==> src/rtl/fetch_stage.sv <==
// -----------------------------------------------------------------------------
// fetch_stage
//   Instruction fetch stage with a 128 x 8 byte-addressed instruction memory.
//   Words are assembled big-endian from four consecutive bytes (index wraps
//   modulo 128). The stage drives the IF/ID pipeline register (IFIDIR,
//   pc_IFIDIR, if_valid) with one-cycle latency.
//
//   Per-edge priority: branch_taken > stall > halt state > normal fetch.
//   A branch always injects exactly one bubble and overrides a stall.
//
//   Optional feature macro: FETCH_HALT_EN
//     defined   : a fetched 32'hFC000000 is not forwarded; the stage parks in
//                 HALT with pc on the halt word until a branch is taken.
//     undefined : 32'hFC000000 is an ordinary instruction, halted is tied 0.
// -----------------------------------------------------------------------------
module fetch_stage (
    input  logic        CLK,
    input  logic        RST_N,
    input  logic        stall,
    input  logic        branch_taken,
    input  logic [31:0] branch_target,
    input  logic        imem_we,
    input  logic [6:0]  imem_waddr,
    input  logic [7:0]  imem_wdata,
    output logic [31:0] pc,
    output logic [31:0] IFIDIR,
    output logic [31:0] pc_IFIDIR,
    output logic        if_valid,
    output logic        halted
);

`ifdef FETCH_HALT_EN
    localparam logic [31:0] HALT_WORD = 32'hFC00_0000;

    typedef enum logic {
        ST_RUN  = 1'b0,
        ST_HALT = 1'b1
    } state_t;
`else
    typedef enum logic {
        ST_RUN = 1'b0
    } state_t;
`endif

    // Instruction memory: byte array, deliberately left without reset.
    logic [7:0]  r_mem [0:127];

    // Pipeline / control state.
    logic [31:0] r_pc;
    logic [31:0] r_ifidir;
    logic [31:0] r_pc_ifidir;
    logic        r_if_valid;
    state_t      r_state;
`ifdef FETCH_HALT_EN
    logic        r_halted;
`endif

    // Combinational fetch path.
    logic [6:0]  w_addr0;
    logic [6:0]  w_addr1;
    logic [6:0]  w_addr2;
    logic [6:0]  w_addr3;
    logic [31:0] w_word;
    logic [31:0] w_pc_plus4;
    logic [31:0] w_branch_pc;
    logic        w_unused_tgt_bits;

    // Byte lanes wrap inside the 128-byte array independently of pc wrap.
    assign w_addr0     = r_pc[6:0];
    assign w_addr1     = r_pc[6:0] + 7'd1;
    assign w_addr2     = r_pc[6:0] + 7'd2;
    assign w_addr3     = r_pc[6:0] + 7'd3;
    assign w_word      = {r_mem[w_addr0], r_mem[w_addr1], r_mem[w_addr2], r_mem[w_addr3]};
    assign w_pc_plus4  = r_pc + 32'd4;
    // Branch targets are forced word-aligned; the low two bits are ignored.
    assign w_branch_pc = {branch_target[31:2], 2'b00};
    assign w_unused_tgt_bits = &{1'b0, branch_target[1:0]};

    // Byte write port; the read above sees the pre-write contents this cycle.
    always_ff @(posedge CLK) begin
        if (imem_we) begin
            r_mem[imem_waddr] <= imem_wdata;
        end
    end

    // Fetch FSM and IF/ID register update with branch > stall > halt > fetch priority.
    always_ff @(posedge CLK or negedge RST_N) begin
        if (!RST_N) begin
            r_pc        <= 32'd0;
            r_ifidir    <= 32'd0;
            r_pc_ifidir <= 32'd0;
            r_if_valid  <= 1'b0;
            r_state     <= ST_RUN;
`ifdef FETCH_HALT_EN
            r_halted    <= 1'b0;
`endif
        end else if (branch_taken) begin
            r_pc        <= w_branch_pc;
            r_ifidir    <= 32'd0;
            r_pc_ifidir <= 32'd0;
            r_if_valid  <= 1'b0;
            r_state     <= ST_RUN;
`ifdef FETCH_HALT_EN
            r_halted    <= 1'b0;
`endif
        end else if (stall) begin
            r_pc        <= r_pc;
            r_ifidir    <= r_ifidir;
            r_pc_ifidir <= r_pc_ifidir;
            r_if_valid  <= r_if_valid;
            r_state     <= r_state;
        end else begin
            case (r_state)
                ST_RUN: begin
`ifdef FETCH_HALT_EN
                    if (w_word == HALT_WORD) begin
                        // Park on the halt word; it is never handed to decode.
                        r_pc        <= r_pc;
                        r_ifidir    <= 32'd0;
                        r_pc_ifidir <= 32'd0;
                        r_if_valid  <= 1'b0;
                        r_state     <= ST_HALT;
                        r_halted    <= 1'b1;
                    end else begin
                        r_pc        <= w_pc_plus4;
                        r_ifidir    <= w_word;
                        r_pc_ifidir <= w_pc_plus4;
                        r_if_valid  <= 1'b1;
                        r_state     <= ST_RUN;
                        r_halted    <= 1'b0;
                    end
`else
                    r_pc        <= w_pc_plus4;
                    r_ifidir    <= w_word;
                    r_pc_ifidir <= w_pc_plus4;
                    r_if_valid  <= 1'b1;
                    r_state     <= ST_RUN;
`endif
                end
`ifdef FETCH_HALT_EN
                ST_HALT: begin
                    // Only a taken branch leaves HALT; keep emitting bubbles.
                    r_pc        <= r_pc;
                    r_ifidir    <= 32'd0;
                    r_pc_ifidir <= 32'd0;
                    r_if_valid  <= 1'b0;
                    r_state     <= ST_HALT;
                    r_halted    <= 1'b1;
                end
`endif
                default: begin
                    // Illegal state encoding: recover to RUN with a bubble.
                    r_pc        <= r_pc;
                    r_ifidir    <= 32'd0;
                    r_pc_ifidir <= 32'd0;
                    r_if_valid  <= 1'b0;
                    r_state     <= ST_RUN;
`ifdef FETCH_HALT_EN
                    r_halted    <= 1'b0;
`endif
                end
            endcase
        end
    end

    assign pc        = r_pc;
    assign IFIDIR    = r_ifidir;
    assign pc_IFIDIR = r_pc_ifidir;
    assign if_valid  = r_if_valid;
`ifdef FETCH_HALT_EN
    assign halted    = r_halted;
`else
    assign halted    = 1'b0;
`endif

endmodule

==> config.mk <==
export PLATFORM = ihp-sg13g2
export DESIGN_NAME = fetch_stage
export DESIGN_NICKNAME = d
export VERILOG_FILES = /design/src/rtl/fetch_stage.sv
export SDC_FILE = /design/constraint.sdc
export NUM_CORES = 1
export LEC_CHECK = 0
export ABC_AREA = 1
export BUFFER_PORTS_ARGS = -buffer_cell sg13g2_buf_2
export CAP_MARGIN = 30
export CORE_AREA = 24 24 486 489
export DETAILED_ROUTE_END_ITERATION = 16
export DIE_AREA = 0 0 510 513
export PLACE_DENSITY = 0.65
export SYNTH_ARGS = -nofsm -noshare
export SYNTH_HDL_FRONTEND = slang
export SYNTH_SLANG_ARGS = --single-unit
==> constraint.sdc <==
create_clock -name CLK -period 1.87 [get_ports CLK]
set_input_delay 0.2805 -clock CLK [delete_from_list [all_inputs] [get_ports CLK]]
set_output_delay 0.2805 -clock CLK [all_outputs]
set_load 0.005 [all_outputs]
==> flow_metrics.tcl, run 1 <==
set metrics [dict create \
    status "complete, but fails checks" \
    violations "max-fanout violations, negative setup slack" \
    rr_startpoint "pc[2]" \
    ant_nets 0 \
    fin_cells 7820 \
    total_power_mw 65.2 \
    gr-usage-all-layers 0.114 \
    drt_wl_total_um 237000 \
    finalSetupViolCount 16 \
    vias_per_cell 5.97 \
    worst_path_most_repeated_cell "nor3_2" \
    crit_path_max_fanout 4 \
    synth_comb_area_leader "simple AND/OR/NAND/NOR gates" \
    netlist_area_um2 95300 \
    synth_cell_types 31 \
    slowest_delay_ns 0.19 \
    reg2reg_slack_ns -0.1 \
    cts_made_buffers 189 \
    vias 46655 \
    taps 0 \
    layout_common_cells "o21ai_1 (1325), nand2_1 (1307), dfrbpq_1 (1115), tiehi (1024), buf_1 (630)" \
    synthMuxAreaShare 0.000952 \
    reg2reg_to "pc_IFIDIR[28]" \
    p_seq_frac 0.548 \
    arrival_ns 2.27 \
    drc_errors 0 \
    coreArea_um2 213000 \
    crit_type "reg2reg" \
    layout_worst_path_cycle_share 1.05 \
    fin_area_um2 120000 \
    worst_pin_slew_ns 0.694 \
    swShare 0.187 \
    antenna_found_initial 9 \
    cp_slowest_cell "dfrbpq_2" \
    syn2layout_area_growth_pct 25.7 \
    ys.warnings.count 1 \
    ys_seq_area_frac 0.575 \
    fillers 11541 \
    p_leak_nw 6540 \
    layout-drive-gt1-share 0.106 \
    worstSetupEndpointType "flip-flop" \
    synthSimpleGateAreaFrac 0.186 \
    required_ns 2.17 \
    clkTransAtPathRegs_ns 0.03 \
    initial_core_util 0.447 \
    portBuffers 144 \
    finalSetupTns_ns -0.967 \
    grt_pass1_wl_um 348000 \
    cts-root-buf "buf_16" \
    clock_skew_ns 0.0174 \
    clkPwrFrac 0.358 \
    cap_viol_max_count 0 \
    cp_cell_sequence "nand2_2 -> nor2_2 -> nand4_1 -> nor3_2 -> nand4_1 -> buf_2 -> nor3_2 -> nand4_1 -> nor3_2 -> nand3_1 -> buf_4 -> nor3_2 -> nand2_2 -> nand2b_2 -> nand3_1 -> nand2_1" \
    synth_area_leader_cell "dfrbpq_1" \
    cts_htree_levels 5 \
    die-area_um2 262000 \
    post-place-cells 7575 \
    drt_iter0_markers 2802 \
    grt_max_degree 17 \
    synthTopCellsByArea "dfrbpq_1 (58%), o21ai_1 (13%), nand2_1 (10%), buf_1 (4.8%), nand2b_1 (3.8%)" \
    final_common_cell "o21ai_1" \
    synth-xor-area-share 0 \
    rsz0062_at_grt "true" \
    post_dp_cell_area_um2 110000 \
    avgSynthCellArea_um2 15.9 \
    clockBufferDepth 4 \
    synthCells 5982 \
    holdPathEnd "pc[5]" \
    grt-ovfl-total 0 \
    die_x_um 510 \
    num_rows 122 \
    p_int_mw 53.0 \
    p_per_area_nw_per_um2 545 \
    maxSlewViolCount 0 \
    hold_violations 0 \
    die_h_um 513 \
    switchingPower_mw 12.2 \
    holdPathStages 3 \
    cts_tree "done" \
    p_comb_frac 0.094 \
    period_needed_ns 1.97 \
    grt_pass1_vias 46716 \
    min_from "branch_target[5]" \
    cp-start-kind "flip-flop" \
    ios 150 \
    post-route-util 0.562 \
    setup_ws_ns -0.0982 \
    avgRoutedWirePerCell_um 30.2 \
    dp_hpwl_um 181000 \
    holdWs_ns 0.123 \
    min_path_type "in2reg" \
    max_freq_mhz 508 \
    drt_pass1_iterations 5 \
    r2r_cells 16 \
    insertion_delay_ns 0.42 \
    synth_compound_area_frac 0.172 \
    synth_top_area_share 0.575 \
    place_congestion 0.526 \
    ys_seq_elements 1118 \
    fin_nets 7861 \
    preCtsSetupSlack_ns -0.132 \
    clock_sinks 1118 \
    fanout_violations 1 \
    insertedDiodeCount 0 \
    ir_drop_uv 16300 \
    slew_headroom 0.723 \
]
[flip-flops by register name, indices dropped and copies added (netlist names)]
register	count
pc_IFIDIR	31
IFIDIR	32
r_mem	1024
if_valid	1
pc	30
[area by class of cell]
| cell class | count | area (um^2) | share of cell area |
|---|---|---|---|
| clock inverter | 1 | 7.26 | 0.0000606 |
| clock buffer | 201 | 9120 | 0.0762 |
| sequential | 1118 | 54800 | 0.458 |
| multi-input combinational | 3949 | 34300 | 0.286 |
| inverter | 275 | 1500 | 0.0126 |
| timing repair buffer | 1249 | 12600 | 0.105 |
| tie | 1027 | 7450 | 0.0623 |
[power groups by stage]
| stage | Sequential, mW | Combinational, mW | Clock [mW] |
|---|---|---|---|
| 2_1_floorplan | 35.7 | 3.27 | 0 |
| 3_3_place_gp | 35.9 | 5.84 | 0 |
| 3_5_place_dp | 36.0 | 5.93 | 0 |
| 4_1_cts | 35.7 | 6.02 | 23.4 |
| 5_1_grt | 35.9 | 6.79 | 24.3 |
| 6_report | 35.7 | 6.15 | 23.3 |
[critical path: cells and delay by family, from the launching register on]
| kind | cells | cell delay (ns) |
|---|---|---|
| buffers and inverters | 2 | 0.22 |
| DFF | 1 | 0.19 |
| and+or+nand+nor | 14 | 1.46 |
[per-layer routing]
layer,vias to the layer above,wire [um],track usage
Metal1,23438,-,-
Metal2,21873,113000,0.258
Metal3,1311,112000,0.199
Metal4,33,10500,0.00299
Metal5,-,464,0.000323
[cell families (layout without fill, tap and decap cells)]
family                 count (synthesis)  in the layout
AOI/OAI and AO/OA                   1744           1744
and+or+nand+nor                     2200           2200
DFF                                 1118           1118
buffers and inverters                913           1726
other                                  2           1027
muxes                                  5              5
[Yosys cell counts, drive strengths merged]
cell       n
nand2   1316
nand3    287
a21oi    210
a21o      61
mux2       5
nor4       3
tiehi      1
nand2b   402
nor2b     13
tielo      1
and4       1
nand3b     3
o21ai   1325
and2       4
nor2      50
a22oi    125
and3       2
nor3      32
nand4     87
dfrbpq  1118
buf      638
a221oi    23
inv      275
[worst max path at each step]
stage	end	cells after the start	slack, ns	from
final	pc_IFIDIR[28]	16	-0.1	pc[2]
after global routing	pc_IFIDIR[28]	16	-0.24	pc[2]
after CTS	pc_IFIDIR[28]	16	-0.05	pc[5]
after detailed placement	IFIDIR[27]	12	-0.13	pc[2]
after global placement	IFIDIR[27]	12	-0.13	pc[2]
after floorplan	pc[31]	20	-0.1	pc[4]
[timing repair]
action                     in CTS  in global routing
setup buffers                  21                  1
hold endpoints to repair       26                  0
hold buffers                   26                  0
setup endpoints to repair      36                 58
gates resized for setup        23                 54
pin swaps                       3                 17
No activity file was read; power rests on OpenSTA's default activity.
==> inputs of run 2 (changes only) <==
- PLACE_DENSITY: 0.65 -> unset
- clock period: 1.87 -> 2 ns (I/O delays scaled with it)
==> run 2 against run 1 <==
- the flow finishes with violations (max-fanout violations)
- critical endpoint is now IFIDIR[30]
- first-iteration DRC count shrank 4.0%
- worst setup slack better by 0.11 ns
- clock skew shrank 0.0013 ns
- sequential power fell by 6.4%
- fmax is 1.2% lower
- die area unchanged
- critical path depth fell by 6
- critical path type unchanged
==> flow_metrics.tcl, run 2 (synthesized netlist as in run 1, its figures left out) <==
set metrics [dict create \
    clkPwrFrac 0.359 \
    preCtsSetupSlack_ns -0.0866 \
    regMostFlops "r_mem" \
    worstSetupEndpointType "flip-flop" \
    hold_violations 0 \
    rr_startpoint "pc[3]" \
    avgRoutedWirePerCell_um 30.1 \
    largest_reg_flops 1024 \
    die-area_um2 262000 \
    cts_tree "done" \
    insertion_delay_ns 0.42 \
    switchingPower_mw 11.4 \
    cp-endpoint "IFIDIR[30]" \
    crit_type "reg2reg" \
    worst_pin_slew_ns 0.692 \
    grt-ovfl-total 0 \
    num_rows 122 \
    min_path_type "in2reg" \
    initial_core_util 0.447 \
    syn2layout_area_growth_pct 23.8 \
    layout_common_cells "o21ai_1 (1325), nand2_1 (1306), dfrbpq_1 (1114), tiehi (1024), buf_1 (668)" \
    p_comb_frac 0.091 \
    wl_metal2_um 111000 \
    finalSetupViolCount 0 \
    cts_htree_levels 5 \
    cts_made_buffers 189 \
    cp-startpoint "pc[3]" \
    grt_pass1_wl_um 340000 \
    slew_headroom 0.724 \
    portBuffers 144 \
    clock_skew_ns 0.0161 \
    cp-start-kind "flip-flop" \
    violations "max-fanout violations" \
    fillers 11638 \
    p_seq_frac 0.550 \
    grt_pass1_vias 45182 \
    coreArea_um2 213000 \
    swShare 0.187 \
    p_leak_nw 6630 \
    antenna_found_initial 6 \
    p_per_area_nw_per_um2 515 \
    die_x_um 510 \
    metal3_length_um 111000 \
    status "complete, but fails checks" \
    p_int_mw 49.4 \
    dr_wl_metal4_um 11100 \
    vias 46130 \
    finalSetupTns_ns 0 \
    period_needed_ns 1.99 \
    drt_wl_total_um 233000 \
    reg2reg_to "IFIDIR[30]" \
    taps 0 \
    cap_viol_max_count 0 \
    ir_drop_uv 20000 \
    fin_nets 7781 \
    fanout_violations 1 \
    crit_path_max_fanout 8 \
    gr-usage-all-layers 0.112 \
    die_h_um 513 \
    place_congestion 0.524 \
    final_common_cell "o21ai_1" \
    drt_pass1_iterations 5 \
    clockBufferDepth 4 \
    cts-root-buf "buf_16" \
    vias_per_cell 5.96 \
    ant_nets 0 \
    rsz0062_at_grt "true" \
    grt_max_degree 17 \
    max_freq_mhz 502 \
    r2r_cells 10 \
    total_power_mw 60.7 \
    required_ns 2.29 \
    insertedDiodeCount 0 \
    clock_sinks 1118 \
    ios 150 \
    reg2reg_slack_ns 0.007 \
    maxSlewViolCount 0 \
    clkTransAtPathRegs_ns 0.03 \
    layout-drive-gt1-share 0.0924 \
    drt_iter0_markers 2689 \
    setup_ws_ns 0.00739 \
    drc_errors 0 \
    layout_worst_path_cycle_share 0.996 \
    dp_hpwl_um 179000 \
    arrival_ns 2.29 \
]
## run 2: cell types whose count changed in the layout (fill, tap and decap cells not counted), sizes merged
cell,delta
buf,-70
dlygate4sd3,-10
## run 2: worst min path at each step
| stage | from | to | slack, ns | depth (start not counted) |
|---|---|---|---|---|
| after floorplan | r_mem[0][7] | r_mem[0][7] | 0.27 | 2 |
| after global placement | r_mem[50][3] | r_mem[50][3] | 0.27 | 2 |
| after detailed placement | r_mem[46][0] | r_mem[46][0] | 0.28 | 2 |
| after CTS | branch_target[26] | pc[26] | 0.003 | 3 |
| after global routing | branch_target[26] | pc[26] | 0.01 | 3 |
| final | branch_target[26] | pc[26] | 0.11 | 3 |
## run 2: per-layer routing
layer   vias up  GRT usage  part of all wire
Metal1    23276          -                 -
Metal2    21456      0.254              0.48
Metal3     1364      0.194              0.47
Metal4       34    0.00414             0.048
Metal5        -          0           0.00095
## run 2: stage by stage
stage / hold WS (ns) / std cells / util / area [um^2]
4_1_cts: 0.00292 / 7732 / 0.553 / 118000
6_report: 0.106 / 7740 / 0.554 / 118000
5_1_grt: 0.0102 / 7740 / 0.554 / 118000
2_1_floorplan: 0.266 / 7007 / - / 103000
3_3_place_gp: 0.274 / 7511 / 0.509 / 108000
3_5_place_dp: 0.279 / 7513 / 0.509 / 108000
## run 2: cell type report
class,count,area [um^2],area share
Sequential cell,1118,54800,0.465
Multi-Input combinational cell,3949,34300,0.291
Timing Repair Buffer,1169,10800,0.0917
Clock buffer,201,9120,0.0773
Tie cell,1027,7450,0.0632
Inverter,275,1500,0.0127
Clock inverter,1,7.26,0.0000615
## run 2: critical path: stages, from the launching register on
cell and delay, ns:
dfrbpq_2 0.19, nand2_2 0.06, buf_1 0.27, buf_1 0.26
inv_1 0.09, buf_1 0.26, a22oi_1 0.15, o21ai_1 0.18
nand4_1 0.24, nand3b_1 0.10, o21ai_1 0.05
## run 2: repair_timing
action / in CTS / in global routing
hold buffers: 16 / 0
resized for setup: 10 / 43
hold endpoints to repair: 16 / 0
endpoints found under the setup margin: 24 / 41
pin swaps: 2 / 11
cloned: 0 / 0
setup buffers: 1 / 8
## run 2: power by group through the flow
stage | Combinational, mW | Sequential [mW] | Clock, mW
detailed placement | 5.34 | 33.6 | 0
CTS | 5.41 | 33.4 | 21.8
floorplan | 3.06 | 33.4 | 0
finish | 5.51 | 33.4 | 21.8
global placement | 5.26 | 33.6 | 0
global route | 6.09 | 33.5 | 22.7
==> inputs of run 3 (changes only) <==
- CORE_AREA: 24 24 486 489 -> 24 24 438 441
- CTS_BUF_LIST: unset -> sg13g2_buf_8
- DIE_AREA: 0 0 510 513 -> 0 0 462 465
- PLACE_DENSITY: unset -> 0.76
==> run 3 against run 2 <==
- the run ends with max-fanout violations, negative setup slack unresolved
- register-to-register slack worse by 0.05 ns
- cell area down 3.9%
- power down 15%
- highest routed layer unchanged
- critical path type unchanged
- critical endpoint is now pc_IFIDIR[30]
- largest cell class unchanged
- flip-flop and latch count unchanged
- wire length down 3.4%
==> flow_metrics.tcl, run 3 (synthesized netlist as in run 1, its figures left out) <==
set metrics [dict create \
    layout_common_cells "o21ai_1 (1325), nand2_1 (1306), dfrbpq_1 (1116), tiehi (1024), buf_1 (665)" \
    post_dp_cell_area_um2 108000 \
    finalSetupTns_ns -0.256 \
    cap_viol_max_count 0 \
    slew_headroom 0.743 \
    min_from "branch_target[20]" \
    cpLargestDelayFamily "simple AND/OR/NAND/NOR gates" \
    taps 0 \
    antenna_found_initial 6 \
    cts_htree_levels 5 \
    preCtsSetupSlack_ns -0.0979 \
    cts-root-buf "buf_8" \
    vias 47330 \
    place_congestion 0.526 \
    regMostFlops "r_mem" \
    initial_core_util 0.559 \
    insertion_delay_ns 0.46 \
    clkTransAtPathRegs_ns 0.03 \
    period_needed_ns 2.04 \
    fin_nets 7761 \
    ir_drop_uv 18200 \
    die_x_um 462 \
    dp_hpwl_um 173000 \
    portBuffers 144 \
    holdPathEnd "pc[20]" \
    die-area_um2 215000 \
    clock_skew_ns 0.0161 \
    p_per_area_nw_per_um2 458 \
    fin_cells 7722 \
    crit_path_max_fanout 4 \
    grt-ovfl-total 0 \
    num_rows 109 \
    min_path_type "in2reg" \
    clock_sinks 1118 \
    arrival_ns 2.37 \
    drc_errors 0 \
    fin_area_um2 113000 \
    grt_pass1_vias 45376 \
    reg2reg_to "pc_IFIDIR[30]" \
    grt_max_degree 17 \
    cp-start-kind "flip-flop" \
    ant_nets 0 \
    rr_startpoint "pc[2]" \
    r2r_cells 16 \
    cts_tree "done" \
    status "complete, but fails checks" \
    cp_slowest_cell "dfrbpq_2" \
    holdPathStages 3 \
    gr-usage-all-layers 0.131 \
    post-place-cells 7464 \
    crit_buf_inv 2 \
    p_leak_nw 4190 \
    avgRoutedWirePerCell_um 29.2 \
    drt_pass1_iterations 5 \
    fanout_violations 1 \
    rsz0062_at_grt "true" \
    violations "max-fanout violations, negative setup slack" \
    required_ns 2.33 \
    syn2layout_area_growth_pct 19.0 \
    slowest_delay_ns 0.19 \
    max_freq_mhz 490 \
    worst-path-stages 16 \
    reg2reg_slack_ns -0.04 \
    layout_worst_path_cycle_share 1.02 \
    die_h_um 465 \
    cts_made_buffers 189 \
    final_common_cell "o21ai_1" \
    grt_pass1_wl_um 334000 \
    setup_ws_ns -0.0394 \
    vias_per_cell 6.13 \
    ios 150 \
    crit_type "reg2reg" \
    maxSlewViolCount 0 \
    worstSetupEndpointType "flip-flop" \
    drt_iter0_markers 3434 \
    cp_cell_sequence "nand2_2 -> nor2_2 -> nand4_1 -> nor3_2 -> nand4_1 -> nor3_2 -> nand4_1 -> nor3_2 -> nand3_1 -> buf_2 -> buf_8 -> nor2_2 -> nand2_2 -> nor2b_2 -> o21ai_1 -> nand2_1" \
    largest_reg_flops 1024 \
    drt_wl_total_um 225000 \
    coreArea_um2 170000 \
    worst_pin_slew_ns 0.645 \
    hold_violations 0 \
    finalSetupViolCount 12 \
    layout-drive-gt1-share 0.0901 \
    clockBufferDepth 4 \
]
[run 3: cell count changes in the layout (fill, tap and decap cells not counted), sizes merged]
cell	previous run	this run
dlygate4sd3	16	23
inv	276	277
buf	1354	1327
antennanp	0	1
[run 3: final cells by class]
class,instances,area [um^2]
Fill cell,8279,57200
Sequential cell,1118,54800
Multi-Input combinational cell,3949,34300
Timing Repair Buffer,1149,10500
Tie cell,1027,7450
Clock buffer,201,4740
Inverter,275,1500
Clock inverter,2,10.9
Antenna cell,1,5.44
[run 3: layer usage]
layer | global-route usage | routed length [um] | part of all wire | up-vias
Metal1 | - | - | - | 23228
Metal2 | 0.318 | 110000 | 0.49 | 22187
Metal3 | 0.213 | 101000 | 0.45 | 1882
Metal4 | 0.00445 | 14500 | 0.064 | 33
Metal5 | 0 | 182 | 0.00081 | -
[run 3: repair_timing]
item,CTS,global route
endpoints found under the hold margin,23,0
hold buffers,23,0
setup endpoints to repair,38,67
pin swaps,7,27
setup buffers,36,12
cloned,0,0
gates resized for setup,20,73
[run 3: tightest hold or removal path: stages]
cell and delay, ns:
buf_2 0.06, nand2_1 0.06, nand3_1 0.08
[run 3: worst max path at each step]
stage	slack, ns	startpoint	endpoint
detailed placement	-0.1	pc[2]	IFIDIR[22]
floorplan	0.02	pc[4]	pc[31]
global placement	-0.06	pc[2]	IFIDIR[22]
CTS	-0.02	pc[2]	pc[28]
global route	-0.21	pc[2]	pc_IFIDIR[30]
finish	-0.04	pc[2]	pc_IFIDIR[30]
[run 3: stage by stage]
stage | utilization | power (mW) | hold WS (ns)
after floorplan | - | 36.4 | 0.266
after global placement | 0.631 | 38.5 | 0.274
after detailed placement | 0.631 | 38.7 | 0.279
after CTS | 0.663 | 51.7 | 0.00412
after global routing | 0.665 | 53.3 | 0.00655
final | 0.665 | 51.9 | 0.0870
[run 3: where the power goes]
group	total, mW	internal (mW)	switching [mW]
sequential	33.3	32.7	0.681
combinational	5.35	1.93	3.42
clock	13.2	7.41	5.80
